File: config.mk
export PLATFORM = ihp-sg13g2
export DESIGN_NAME = mem_ctrl
export DESIGN_NICKNAME = d
export VERILOG_FILES = /design/src/rtl/mem_ctrl_pkg.sv /design/src/rtl/mem_ctrl_arbiter.sv /design/src/rtl/mem_ctrl.sv
export SDC_FILE = /design/constraint.sdc
export NUM_CORES = 1
export LEC_CHECK = 0
export BUFFER_PORTS_ARGS = -buffer_cell sg13g2_buf_2
export CAP_MARGIN = 20
export CORE_ASPECT_RATIO = 1.5
export CORE_MARGIN = 25
export CORE_UTILIZATION = 47
export DETAILED_ROUTE_END_ITERATION = 7
export PLACE_DENSITY = 0.83
export SYNTH_ARGS = -nofsm -noshare
export SYNTH_HDL_FRONTEND = slang
export SYNTH_HIERARCHICAL = 1
export SYNTH_SLANG_ARGS = --single-unit
File: constraint.sdc
create_clock -name clk -period 2.5 [get_ports clk]
set_input_delay 0.25 -clock clk [delete_from_list [all_inputs] [get_ports clk]]
set_output_delay 0.25 -clock clk [all_outputs]
set_load 0.02 [all_outputs]
File: src/rtl/mem_ctrl_pkg.sv
// rtl/mem_ctrl_pkg.sv - shared types and constants for the cache-facing memory controller
package mem_ctrl_pkg;

    localparam int MEM_CTRL_LATENCY = 4;
    localparam int ADDR_W = 8;
    localparam int DATA_W = 64;

    typedef logic [ADDR_W-1:0] main_mem_block_addr_t;
    typedef logic [DATA_W-1:0] block_data_t;

    typedef enum logic {REQ_READ = 1'b0, REQ_WRITE = 1'b1} req_type_t;
    typedef enum logic [1:0] {IDLE, WAIT, ACCESS, RESP} mem_ctrl_state_t;
    typedef enum logic {REQ_ICACHE = 1'b0, REQ_DCACHE = 1'b1} requestor_t;

endpackage

File: src/rtl/mem_ctrl_arbiter.sv
// rtl/mem_ctrl_arbiter.sv - pending icache slot plus fixed-priority pick between icache and dcache
module mem_ctrl_arbiter
    import mem_ctrl_pkg::*;
(
    input  logic              clk,
    input  logic              rst,
    input  logic              idle,
    input  logic              icache_req_valid,
    input  logic [ADDR_W-1:0] icache_req_block_addr,
    output logic              icache_req_ready,
    input  logic              dcache_req_valid,
    input  logic              dcache_req_type,
    input  logic [ADDR_W-1:0] dcache_req_block_addr,
    input  logic [DATA_W-1:0] dcache_req_block_data,
    output logic              dcache_req_ready,
    output logic              grant_valid,
    output logic              grant_is_dcache,
    output logic              grant_is_write,
    output logic [ADDR_W-1:0] grant_addr,
    output logic [DATA_W-1:0] grant_data
);

    logic              pend_valid_q, pend_valid_d;
    logic [ADDR_W-1:0] pend_addr_q, pend_addr_d;

    always_comb begin
        pend_valid_d     = pend_valid_q;
        pend_addr_d      = pend_addr_q;
        icache_req_ready = ~pend_valid_q;
        dcache_req_ready = idle & ~pend_valid_q & ~icache_req_valid;
        grant_valid      = 1'b0;
        grant_is_dcache  = 1'b0;
        grant_is_write   = 1'b0;
        grant_addr       = pend_addr_q;
        grant_data       = '0;
        if (idle) begin
            if (pend_valid_q) begin
                grant_valid  = 1'b1;
                pend_valid_d = 1'b0;
            end else if (icache_req_valid) begin
                grant_valid = 1'b1;
                grant_addr  = icache_req_block_addr;
            end else if (dcache_req_valid) begin
                grant_valid     = 1'b1;
                grant_is_dcache = 1'b1;
                grant_is_write  = (dcache_req_type == REQ_WRITE);
                grant_addr      = dcache_req_block_addr;
                grant_data      = dcache_req_block_data;
            end
        end else if (icache_req_valid && !pend_valid_q) begin
            // controller busy: park the icache request until the next IDLE
            pend_valid_d = 1'b1;
            pend_addr_d  = icache_req_block_addr;
        end
    end

    always_ff @(posedge clk or posedge rst) begin
        if (rst) begin
            pend_valid_q <= 1'b0;
            pend_addr_q  <= '0;
        end else begin
            pend_valid_q <= pend_valid_d;
            pend_addr_q  <= pend_addr_d;
        end
    end

endmodule

File: src/rtl/mem_ctrl.sv
// rtl/mem_ctrl.sv - serves icache/dcache block requests against main-memory SRAM with fixed latency
module mem_ctrl
    import mem_ctrl_pkg::*;
#(
    parameter int LATENCY = MEM_CTRL_LATENCY
) (
    input  logic              clk,
    input  logic              rst_aH,
    input  logic              icache_req_valid,
    input  logic [ADDR_W-1:0] icache_req_block_addr,
    output logic              icache_req_ready,
    output logic              icache_resp_valid,
    output logic [DATA_W-1:0] icache_resp_block_data,
    input  logic              dcache_req_valid,
    input  logic              dcache_req_type,
    input  logic [ADDR_W-1:0] dcache_req_block_addr,
    input  logic [DATA_W-1:0] dcache_req_block_data,
    output logic              dcache_req_ready,
    output logic              dcache_resp_valid,
    output logic [DATA_W-1:0] dcache_resp_block_data,
    output logic              main_mem_csb0,
    output logic              main_mem_web0,
    output logic [ADDR_W-1:0] main_mem_addr0,
    output logic [DATA_W-1:0] main_mem_din0,
    input  logic [DATA_W-1:0] main_mem_dout0
);

    localparam logic [7:0] CNT_LAST = 8'((LATENCY > 2) ? (LATENCY - 3) : 0);

    mem_ctrl_state_t   state_q, state_d;
    logic [7:0]        cnt_q, cnt_d;
    requestor_t        owner_q, owner_d;
    logic              is_write_q, is_write_d;
    logic [ADDR_W-1:0] addr_q, addr_d;
    logic [DATA_W-1:0] data_q, data_d;
    logic              csb_q, csb_d, web_q, web_d;
    logic              iresp_q, iresp_d, dresp_q, dresp_d;

    logic              grant_valid, grant_is_dcache, grant_is_write;
    logic [ADDR_W-1:0] grant_addr;
    logic [DATA_W-1:0] grant_data;

    mem_ctrl_arbiter u_arbiter (
        .clk                   (clk),
        .rst                   (rst_aH),
        .idle                  (state_q == IDLE),
        .icache_req_valid      (icache_req_valid),
        .icache_req_block_addr (icache_req_block_addr),
        .icache_req_ready      (icache_req_ready),
        .dcache_req_valid      (dcache_req_valid),
        .dcache_req_type       (dcache_req_type),
        .dcache_req_block_addr (dcache_req_block_addr),
        .dcache_req_block_data (dcache_req_block_data),
        .dcache_req_ready      (dcache_req_ready),
        .grant_valid           (grant_valid),
        .grant_is_dcache       (grant_is_dcache),
        .grant_is_write        (grant_is_write),
        .grant_addr            (grant_addr),
        .grant_data            (grant_data)
    );

    always_comb begin
        state_d    = state_q;
        cnt_d      = cnt_q;
        owner_d    = owner_q;
        is_write_d = is_write_q;
        addr_d     = addr_q;
        data_d     = data_q;
        csb_d      = 1'b1;
        web_d      = 1'b1;
        iresp_d    = 1'b0;
        dresp_d    = 1'b0;
        case (state_q)
            IDLE: begin
                if (grant_valid) begin
                    owner_d    = grant_is_dcache ? REQ_DCACHE : REQ_ICACHE;
                    is_write_d = grant_is_write;
                    addr_d     = grant_addr;
                    data_d     = grant_data;
                    cnt_d      = '0;
                    if (LATENCY == 2) begin
                        state_d = ACCESS;
                        csb_d   = 1'b0;
                        web_d   = ~grant_is_write;
                    end else begin
                        state_d = WAIT;
                    end
                end
            end
            WAIT: begin
                if (cnt_q == CNT_LAST) begin
                    state_d = ACCESS;
                    csb_d   = 1'b0;
                    web_d   = ~is_write_q;
                end else begin
                    cnt_d = cnt_q + 8'd1;
                end
            end
            ACCESS: begin
                state_d = RESP;
                iresp_d = (owner_q == REQ_ICACHE);
                dresp_d = (owner_q == REQ_DCACHE);
            end
            default: state_d = IDLE;
        endcase
    end

    always_ff @(posedge clk or posedge rst_aH) begin
        if (rst_aH) begin
            state_q    <= IDLE;
            cnt_q      <= '0;
            owner_q    <= REQ_ICACHE;
            is_write_q <= 1'b0;
            addr_q     <= '0;
            data_q     <= '0;
            csb_q      <= 1'b1;
            web_q      <= 1'b1;
            iresp_q    <= 1'b0;
            dresp_q    <= 1'b0;
        end else begin
            state_q    <= state_d;
            cnt_q      <= cnt_d;
            owner_q    <= owner_d;
            is_write_q <= is_write_d;
            addr_q     <= addr_d;
            data_q     <= data_d;
            csb_q      <= csb_d;
            web_q      <= web_d;
            iresp_q    <= iresp_d;
            dresp_q    <= dresp_d;
        end
    end

    // SRAM read data arrives the cycle after the strobe, which is exactly the RESP cycle
    assign icache_resp_valid      = iresp_q;
    assign icache_resp_block_data = iresp_q ? main_mem_dout0 : '0;
    assign dcache_resp_valid      = dresp_q;
    assign dcache_resp_block_data = dresp_q ? (is_write_q ? data_q : main_mem_dout0) : '0;
    assign main_mem_csb0          = csb_q;
    assign main_mem_web0          = web_q;
    assign main_mem_addr0         = addr_q;
    assign main_mem_din0          = data_q;

    a_latency_legal: assert property (@(posedge clk) LATENCY >= 2);
    a_icache_no_overrun: assert property (@(posedge clk) disable iff (rst_aH)
        !(icache_req_valid && !icache_req_ready));
    a_single_resp: assert property (@(posedge clk) disable iff (rst_aH)
        !(icache_resp_valid && dcache_resp_valid));

endmodule

==> results.md, run 1 <==
* Post-Syn Instances at 574
* Sequential area share after synthesis at 45.3%
* Fin worst setup slack at 0.818 ns
* Distinct cell type count after synthesis at 27
* Clk_skew at 0.00510 ns
* Failing checks: max-fanout violations
* Routed length on Metal2 at 17000 µm
* Die Ht at 233 µm
* Chip Width at 172 µm
* Dpl hpwl at between 20000 and 30000 µm
* Max-cap viol count at 0
* Startpoint Class: register
* Hold Fails Final Rpt at 0
* Share of layout cells above drive strength 1 at 38.5%
* Req. time, crit path at 2.25 ns
* # DRC at 0
* Area leader, netlist: dfrbpq_1
* P_leak at roughly 580 nW
* Synth-to-layout area growth at 39.4%
* Vias in the first global route at 5460
* Via-to-Cell Ratio at 5.35
* Final period util at just under 70%
* WHS at 0.157 ns
* Top FF cell, synth: dfrbpq_1
* Top cell type's share of synthesized area at 45.3%
* Setup TNS at 0 ns
* Gates resized, CTS repair at 0
* Commonest non-fill, non-tap cell in the layout: buf_2
* Initial Util at 47.7%
* Peak supply drop at approximately 9.4 mV
* Actual slew at the worst max-slew pin at 0.354 ns
* Status: finished, violations left
* Most frequent cells in the layout: 356 x buf_2, 197 x and2_1, 147 x mux2_1, 97 x dfrbpq_1, 73 x buf_1
* IO Port Bufs at 354
* Initial DRC Count at 385
* Post-CTS Hold Buffers at 0
* Largest net degree at the start of global routing at 17
* Synthesized net count at 723
* Worst r2r src: state_q[1]
* Initial antenna violation count at 0
* Placed Cells at 960
* Clock Latency Late Sink at 0.30 ns
* Worst setup path class: reg -> out
* Drt first pass iters at 4
* Tmin final at around 1.7 ns
* Cell mode on critical path: buf_1
* #FFs+latches synth at 97
* Worst hold-check path type: in -> reg
* Synth Warn # at 4
* CP arrival at 1.43 ns
* Max-fanout violation count at 1
* Ant diodes at 0
* Nets at 1128
* Mapped Avg Cell Area at 18.3 µm²
* TritonCTS clock tree: done
* Io pins at 355
* Place WS at roughly 0.96 ns
* Worst path max stage delay at between 0.2 and 0.3 ns
* Fill cells at 1077
* Total power at about 0.0068 W
* Worst-path cell chain: buf_1 -> buf_1 -> mux2_1 -> and2_1 -> buf_2
* Non-filler cells, final at 992
* GRT Total Usage at 10.3%
* Metal3 WL at 13600 µm
* Final setup viols at 0
* Achievable Freq at between 500 and 600 MHz
* RSZ-0062 raised after global routing: false
* Worst Setup SP: is_write_q
* Clk buf depth at 2
* Antenna Violating Nets Remaining at 0
* Vias at 5308
* Clock transition at the registers of the reported paths at ~0.030 ns
* Metal4 routed WL at 1100 µm
* Rows at 48
* Top post-synthesis cells by area: dfrbpq_1 45%, mux2_1 25%, and2_1 17%
* TritonCTS Buffers at 17
* Die outline area at about 40000 µm²
* Routed wire per std cell at 32.0 µm
* Tap cells at 0
* Root Driver: buf_8
* Number of setup buffers added after CTS at 0
* Cell Pwr Density at 462 nW/µm²
* Slew headroom at 85.9%
* CP max stage cell: dfrbpq_1
* First-pass GRT wire length at between 40000 and 50000 µm
* Slew Limit Fails at 0
* Placer Congestion at 0.604
* Total detailed-routing wirelength at 31700 µm
* HP Start: icache_req_block_addr[5]
* Post-Synthesis Cell Area at 10500 µm²
* Worst setup EP type: primary output
* H-tree depth at 4
* Worst r2r path cells at 6
* Core area at 22000 µm²
* CTS Sinks at 97
* Crit path max fanout at 8
* WHS Path Cells at 2
* Gr ovfl total at 0
==> power breakdown <==
part | internal [W] | switching, W
Sequential | 0.00275 | 0.000233
Clock | 0.000975 | 0.000472
Combinational | 0.00117 | 0.00116
==> area by class of cell <==
cell class	count	area (µm²)	area share [%]
repair buffers	429	3760	25.7
clock buffers	17	749	5.12
multi-input cells	426	5250	35.9
inverters	8	43.5	0.297
clock inverters	15	81.6	0.558
flip-flops and latches	97	4750	32.5
==> routing by layer <==
| metal | up-vias | track usage (%) | part of all wire, % |
|---|---|---|---|
| Metal1 | 2831 | - | - |
| Metal2 | 2380 | 27.0 | 54 |
| Metal3 | 97 | 15.2 | 43 |
| Metal4 | 0 | 0 | 3.5 |
| Metal5 | - | 0 | 0 |
==> per-stage QoR <==
stage | utilization, % | instance area (µm²)
after floorplan | - | 10500
after global placement | 62.7 | 13800
after detailed placement | 62.7 | 13800
after CTS | 66.4 | 14600
after global routing | 66.4 | 14600
final | 66.4 | 14600
==> worst paths after layout <==
kind	end	slack, ns
setup / recovery	dcache_resp_block_data[25]	0.82
setup reg to reg	main_mem_din0[63]	0.95
min in group asynchronous	u_arbiter/pend_addr_q[6]	0.24
max in group asynchronous	main_mem_din0[5]	1.58
hold / removal	u_arbiter/pend_addr_q[5]	0.16
hold reg to reg	icache_resp_valid	0.25
==> flip-flops by register name, indices dropped and copies added, names as in the netlist, 2 cells and up <==
register and count:
u_arbiter/pend_addr_q 8, cnt_q 8, main_mem_din0 64, main_mem_addr0 8, state_q 2
==> logic make-up after synthesis <==
family          after synthesis  synth area share, %
simple gates                261                 22.9
mux                         147                 25.4
flops                        97                 45.3
buf+inv                      51                 4.72
compound gates               16                 1.43
xor+xnor                      2                0.276
==> synth_stat cells (3+ instances only) <==
master	number
and2_1	197
mux2_1	147
dfrbpq_1	97
nand3_1	31
buf_1	23
o21ai_1	13
buf_2	11
inv_1	8
buf_8	6
nor2_1	5
nand2b_1	4
nand4_1	4
buf_4	3
nand2_1	3
nor2b_1	3
nor2b_2	3
nor3_1	3
==> critical path: cells and delay by family (launching register included) <==
family                 cells  cell delay [ns]
DFF                        1             0.29
buffers and inverters      3             0.55
muxes                      1             0.21
and+or+nand+nor            1             0.08
Power figures use the tool's default switching activity.
==> run 2: changes to the inputs <==
--- a/config.mk
+++ b/config.mk
@@ -5,6 +5,7 @@
 export SDC_FILE = /design/constraint.sdc
 export NUM_CORES = 1
 export LEC_CHECK = 0
+export ABC_AREA = 1
 export BUFFER_PORTS_ARGS = -buffer_cell sg13g2_buf_2
 export CAP_MARGIN = 20
 export CORE_ASPECT_RATIO = 1.5
==> constraint.sdc (replaced) <==
create_clock -name clk -period 1.6 [get_ports clk]
set_input_delay 0.16 -clock clk [delete_from_list [all_inputs] [get_ports clk]]
set_output_delay 0.16 -clock clk [all_outputs]
set_load 0.02 [all_outputs]
==> results.md, run 2 <==
* Largest net degree at the start of global routing at 17
* TritonCTS Buffers at 17
* Startpoint Class: register
* Worst path max stage delay at 0.20 ns
* Top post-synthesis cells by area: dfrbpq_1 45%, a21oi_1 11%, inv_1 7.9%
* Cell Pwr Density at around 470 nW/µm²
* Post-CTS Hold Buffers at 0
* Initial DRC Count at 618
* Vias at just under 7000
* Reg area at 4760 µm²
* Initial antenna violation count at 0
* Area leader, netlist: dfrbpq_1
* Ant diodes at 0
* Post-synthesis mux area share at roughly 1.7%
* Slew Limit Fails at 0
* Total detailed-routing wirelength at 35000 µm
* Slew headroom at 89.0%
* Share of layout cells above drive strength 1 at a little over a third
* Die Ht at ~230 µm
* Peak supply drop at 9.66 mV
* Simple-gate share of the synthesized area at 22.9%
* Gr ovfl total at 0
* Rows at 48
* #FFs+latches synth at 97
* Nets at ~1400
* Worst r2r src: state_q[1]
* WHS at 0.0470 ns
* Achievable Freq at 695 MHz
* Tmin final at 1.44 ns
* # DRC at 0
* CP delay by family, top: buffers and inverters
* Most frequent cells in the layout: 366 x buf_2, 168 x inv_1, 131 x a21oi_1, 95 x nand2_1, 95 x dfrbpq_1
* Max-fanout violation count at 1
* Worst setup EP type: register
* Commonest non-fill, non-tap cell in the layout: buf_2
* Final period util at 90.0%
* Clock transition at the registers of the reported paths at 0.03 ns
* P_leak at 548 nW
* CP arrival at ~1.6 ns
* Synthesized net count at 961
* Min-Delay Endpoint: u_arbiter/pend_addr_q[5]
* Actual slew at the worst max-slew pin at approximately 0.28 ns
* Mapped Avg Cell Area at around 13 µm²
* HP Start: icache_req_block_addr[5]
* Distinct cell type count after synthesis at 21
* Worst-path cell chain: nor2_1 -> inv_1 -> a21oi_1 -> nand2_2 -> buf_4 -> buf_1 -> buf_1 -> nor2_1 -> a21oi_1
* Hold Fails Final Rpt at 0
* First-pass GRT wire length at 49200 µm
* Post-Syn Instances at just over 800
* Dpl hpwl at 30300 µm
* Io pins at 355
* Drt first pass iters at 5
* Top cell type's share of synthesized area at between 40% and 50%
* WHS Path Cells at 3
* CP bufs+invs at 4
* Routed wire per std cell at 28.1 µm
* Failing checks: max-fanout violations
* R2r setup slk at 0.16 ns
* Setup TNS at 0 ns
* Clock Latency Late Sink at ~0.30 ns
* H-tree depth at 4
* CP max stage cell: dfrbpq_1
* Sequential area share after synthesis at around 45%
* Placed Cells at 1215
* Placer Congestion at ~0.6
* Reg-to-reg endpoint: main_mem_din0[39]
* Root Driver: buf_8
* Crit path max fanout at 8
* Max-cap viol count at 0
* Req. time, crit path at roughly 1.8 ns
* Xor/xnor share of the synthesized area at 0%
* Total power at 0.00704 W
* Clk_skew at ~0.0026 ns
* Worst setup path class: reg -> reg
* Initial Util at 47.9%
* Top FF cell, synth: dfrbpq_1
* IO Port Bufs at about 350
* Antenna Violating Nets Remaining at 0
* Synth Warn # at 4
* Post-layout util at 67.9%
* Synth-to-layout area growth at 41.8%
* Vias in the first global route at 6449
* Post-Synthesis Cell Area at 10600 µm²
* GRT Total Usage at 11.2%
* Post-synthesis compound-gate area fraction at 18.2%
* Tap cells at 0
* TritonCTS clock tree: done
* Fill cells at approximately 1100
* Worst r2r path cells at 9
* Largest family of logic cells by synthesized area: simple AND/OR/NAND/NOR gates
* Area of the multi-input gates at 4550 µm²
* Via-to-Cell Ratio at approximately 5.5
* CTS Sinks at between 90 and 100
* Clk buf depth at 2
* Final setup viols at 0
* Post-synth top cells: 154 x inv_1, 131 x a21oi_1, 97 x dfrbpq_1
* Non-filler cells, final at 1247
* Number of setup buffers added after CTS at 0
* Die outline area at 40400 µm²
* RSZ-0062 raised after global routing: false
* Core area at 22100 µm²
* Status: finished, violations left
* Count leader, synth: inv_1
* Worst hold-check path type: in -> reg
* Chip Width at 173 µm
* Max reg flops at 64
run 2: cell count changes after synthesis, moves of 3 or more:
| cell | change |
|---|---|
| and2_1 | -196 |
| nand2_2 | +5 |
| nor2b_1 | +24 |
| nand2_1 | +93 |
| nand2b_1 | -3 |
| a21oi_1 | +129 |
| buf_8 | -6 |
| o21ai_1 | +69 |
| mux2_1 | -137 |
| nor2b_2 | +36 |
| inv_1 | +146 |
| buf_1 | +13 |
| buf_2 | +3 |
| nor2_1 | +70 |
run 2: stage by stage:
step           setup slack, ns  instance area, µm²
6_report                 0.160               15000
5_1_grt                 0.0108               15000
3_5_place_dp             0.160               14200
3_3_place_gp             0.243               14200
4_1_cts                 0.0544               15000
2_1_floorplan            0.465               10600
run 2: worst max path at each step:
stage	startpoint	endpoint	cells after the start
3_5_place_dp	state_q[1]	main_mem_din0[39]	9
5_1_grt	state_q[1]	main_mem_din0[39]	9
2_1_floorplan	rst_aH	cnt_q[0]	1
3_3_place_gp	state_q[1]	main_mem_din0[39]	9
6_report	state_q[1]	main_mem_din0[39]	9
4_1_cts	is_write_q	dcache_resp_block_data[22]	6
run 2: power breakdown:
part	internal [W]	switching (W)
Combinational	0.000522	0.000682
Sequential	0.00353	0.0000469
Clock	0.00152	0.000733
Total	0.00558	0.00146
run 2: what timing repair did:
item                                    CTS  global route
endpoints found under the setup margin    0            18
endpoints found under the hold margin     0             0
resized for setup                         0             3
run 2: cells by family after synthesis:
| group | after synthesis |
|---|---|
| AOI/OAI and AO/OA | 213 |
| DFF | 97 |
| and+or+nand+nor | 283 |
| muxes | 10 |
| buffers and inverters | 209 |
run 2: tightest hold or removal path, stage by stage:
cell and delay (ns):
buf_2 0.06, inv_1 0.03, o21ai_1 0.05
run 2: area by class of cell:
cell class / instances / share of cell area [%]
Timing Repair Buffer: 458 / 26.9
Clock buffer: 17 / 4.99
Inverter: 154 / 5.59
Multi-Input combinational cell: 506 / 30.3
Clock inverter: 15 / 0.544
Sequential cell: 97 / 31.7
run 2: per-layer routing:
| layer | global-route usage [%] | vias up | share of wire, % | wire (µm) |
|---|---|---|---|---|
| Metal4 | 0.187 | 2 | 6.1 | 2150 |
| Metal5 | 0 | - | 0.037 | 13 |
| Metal2 | 29.5 | 3084 | 52 | 18200 |
| Metal3 | 16.5 | 262 | 42 | 14600 |
| Metal1 | - | 3474 | - | - |
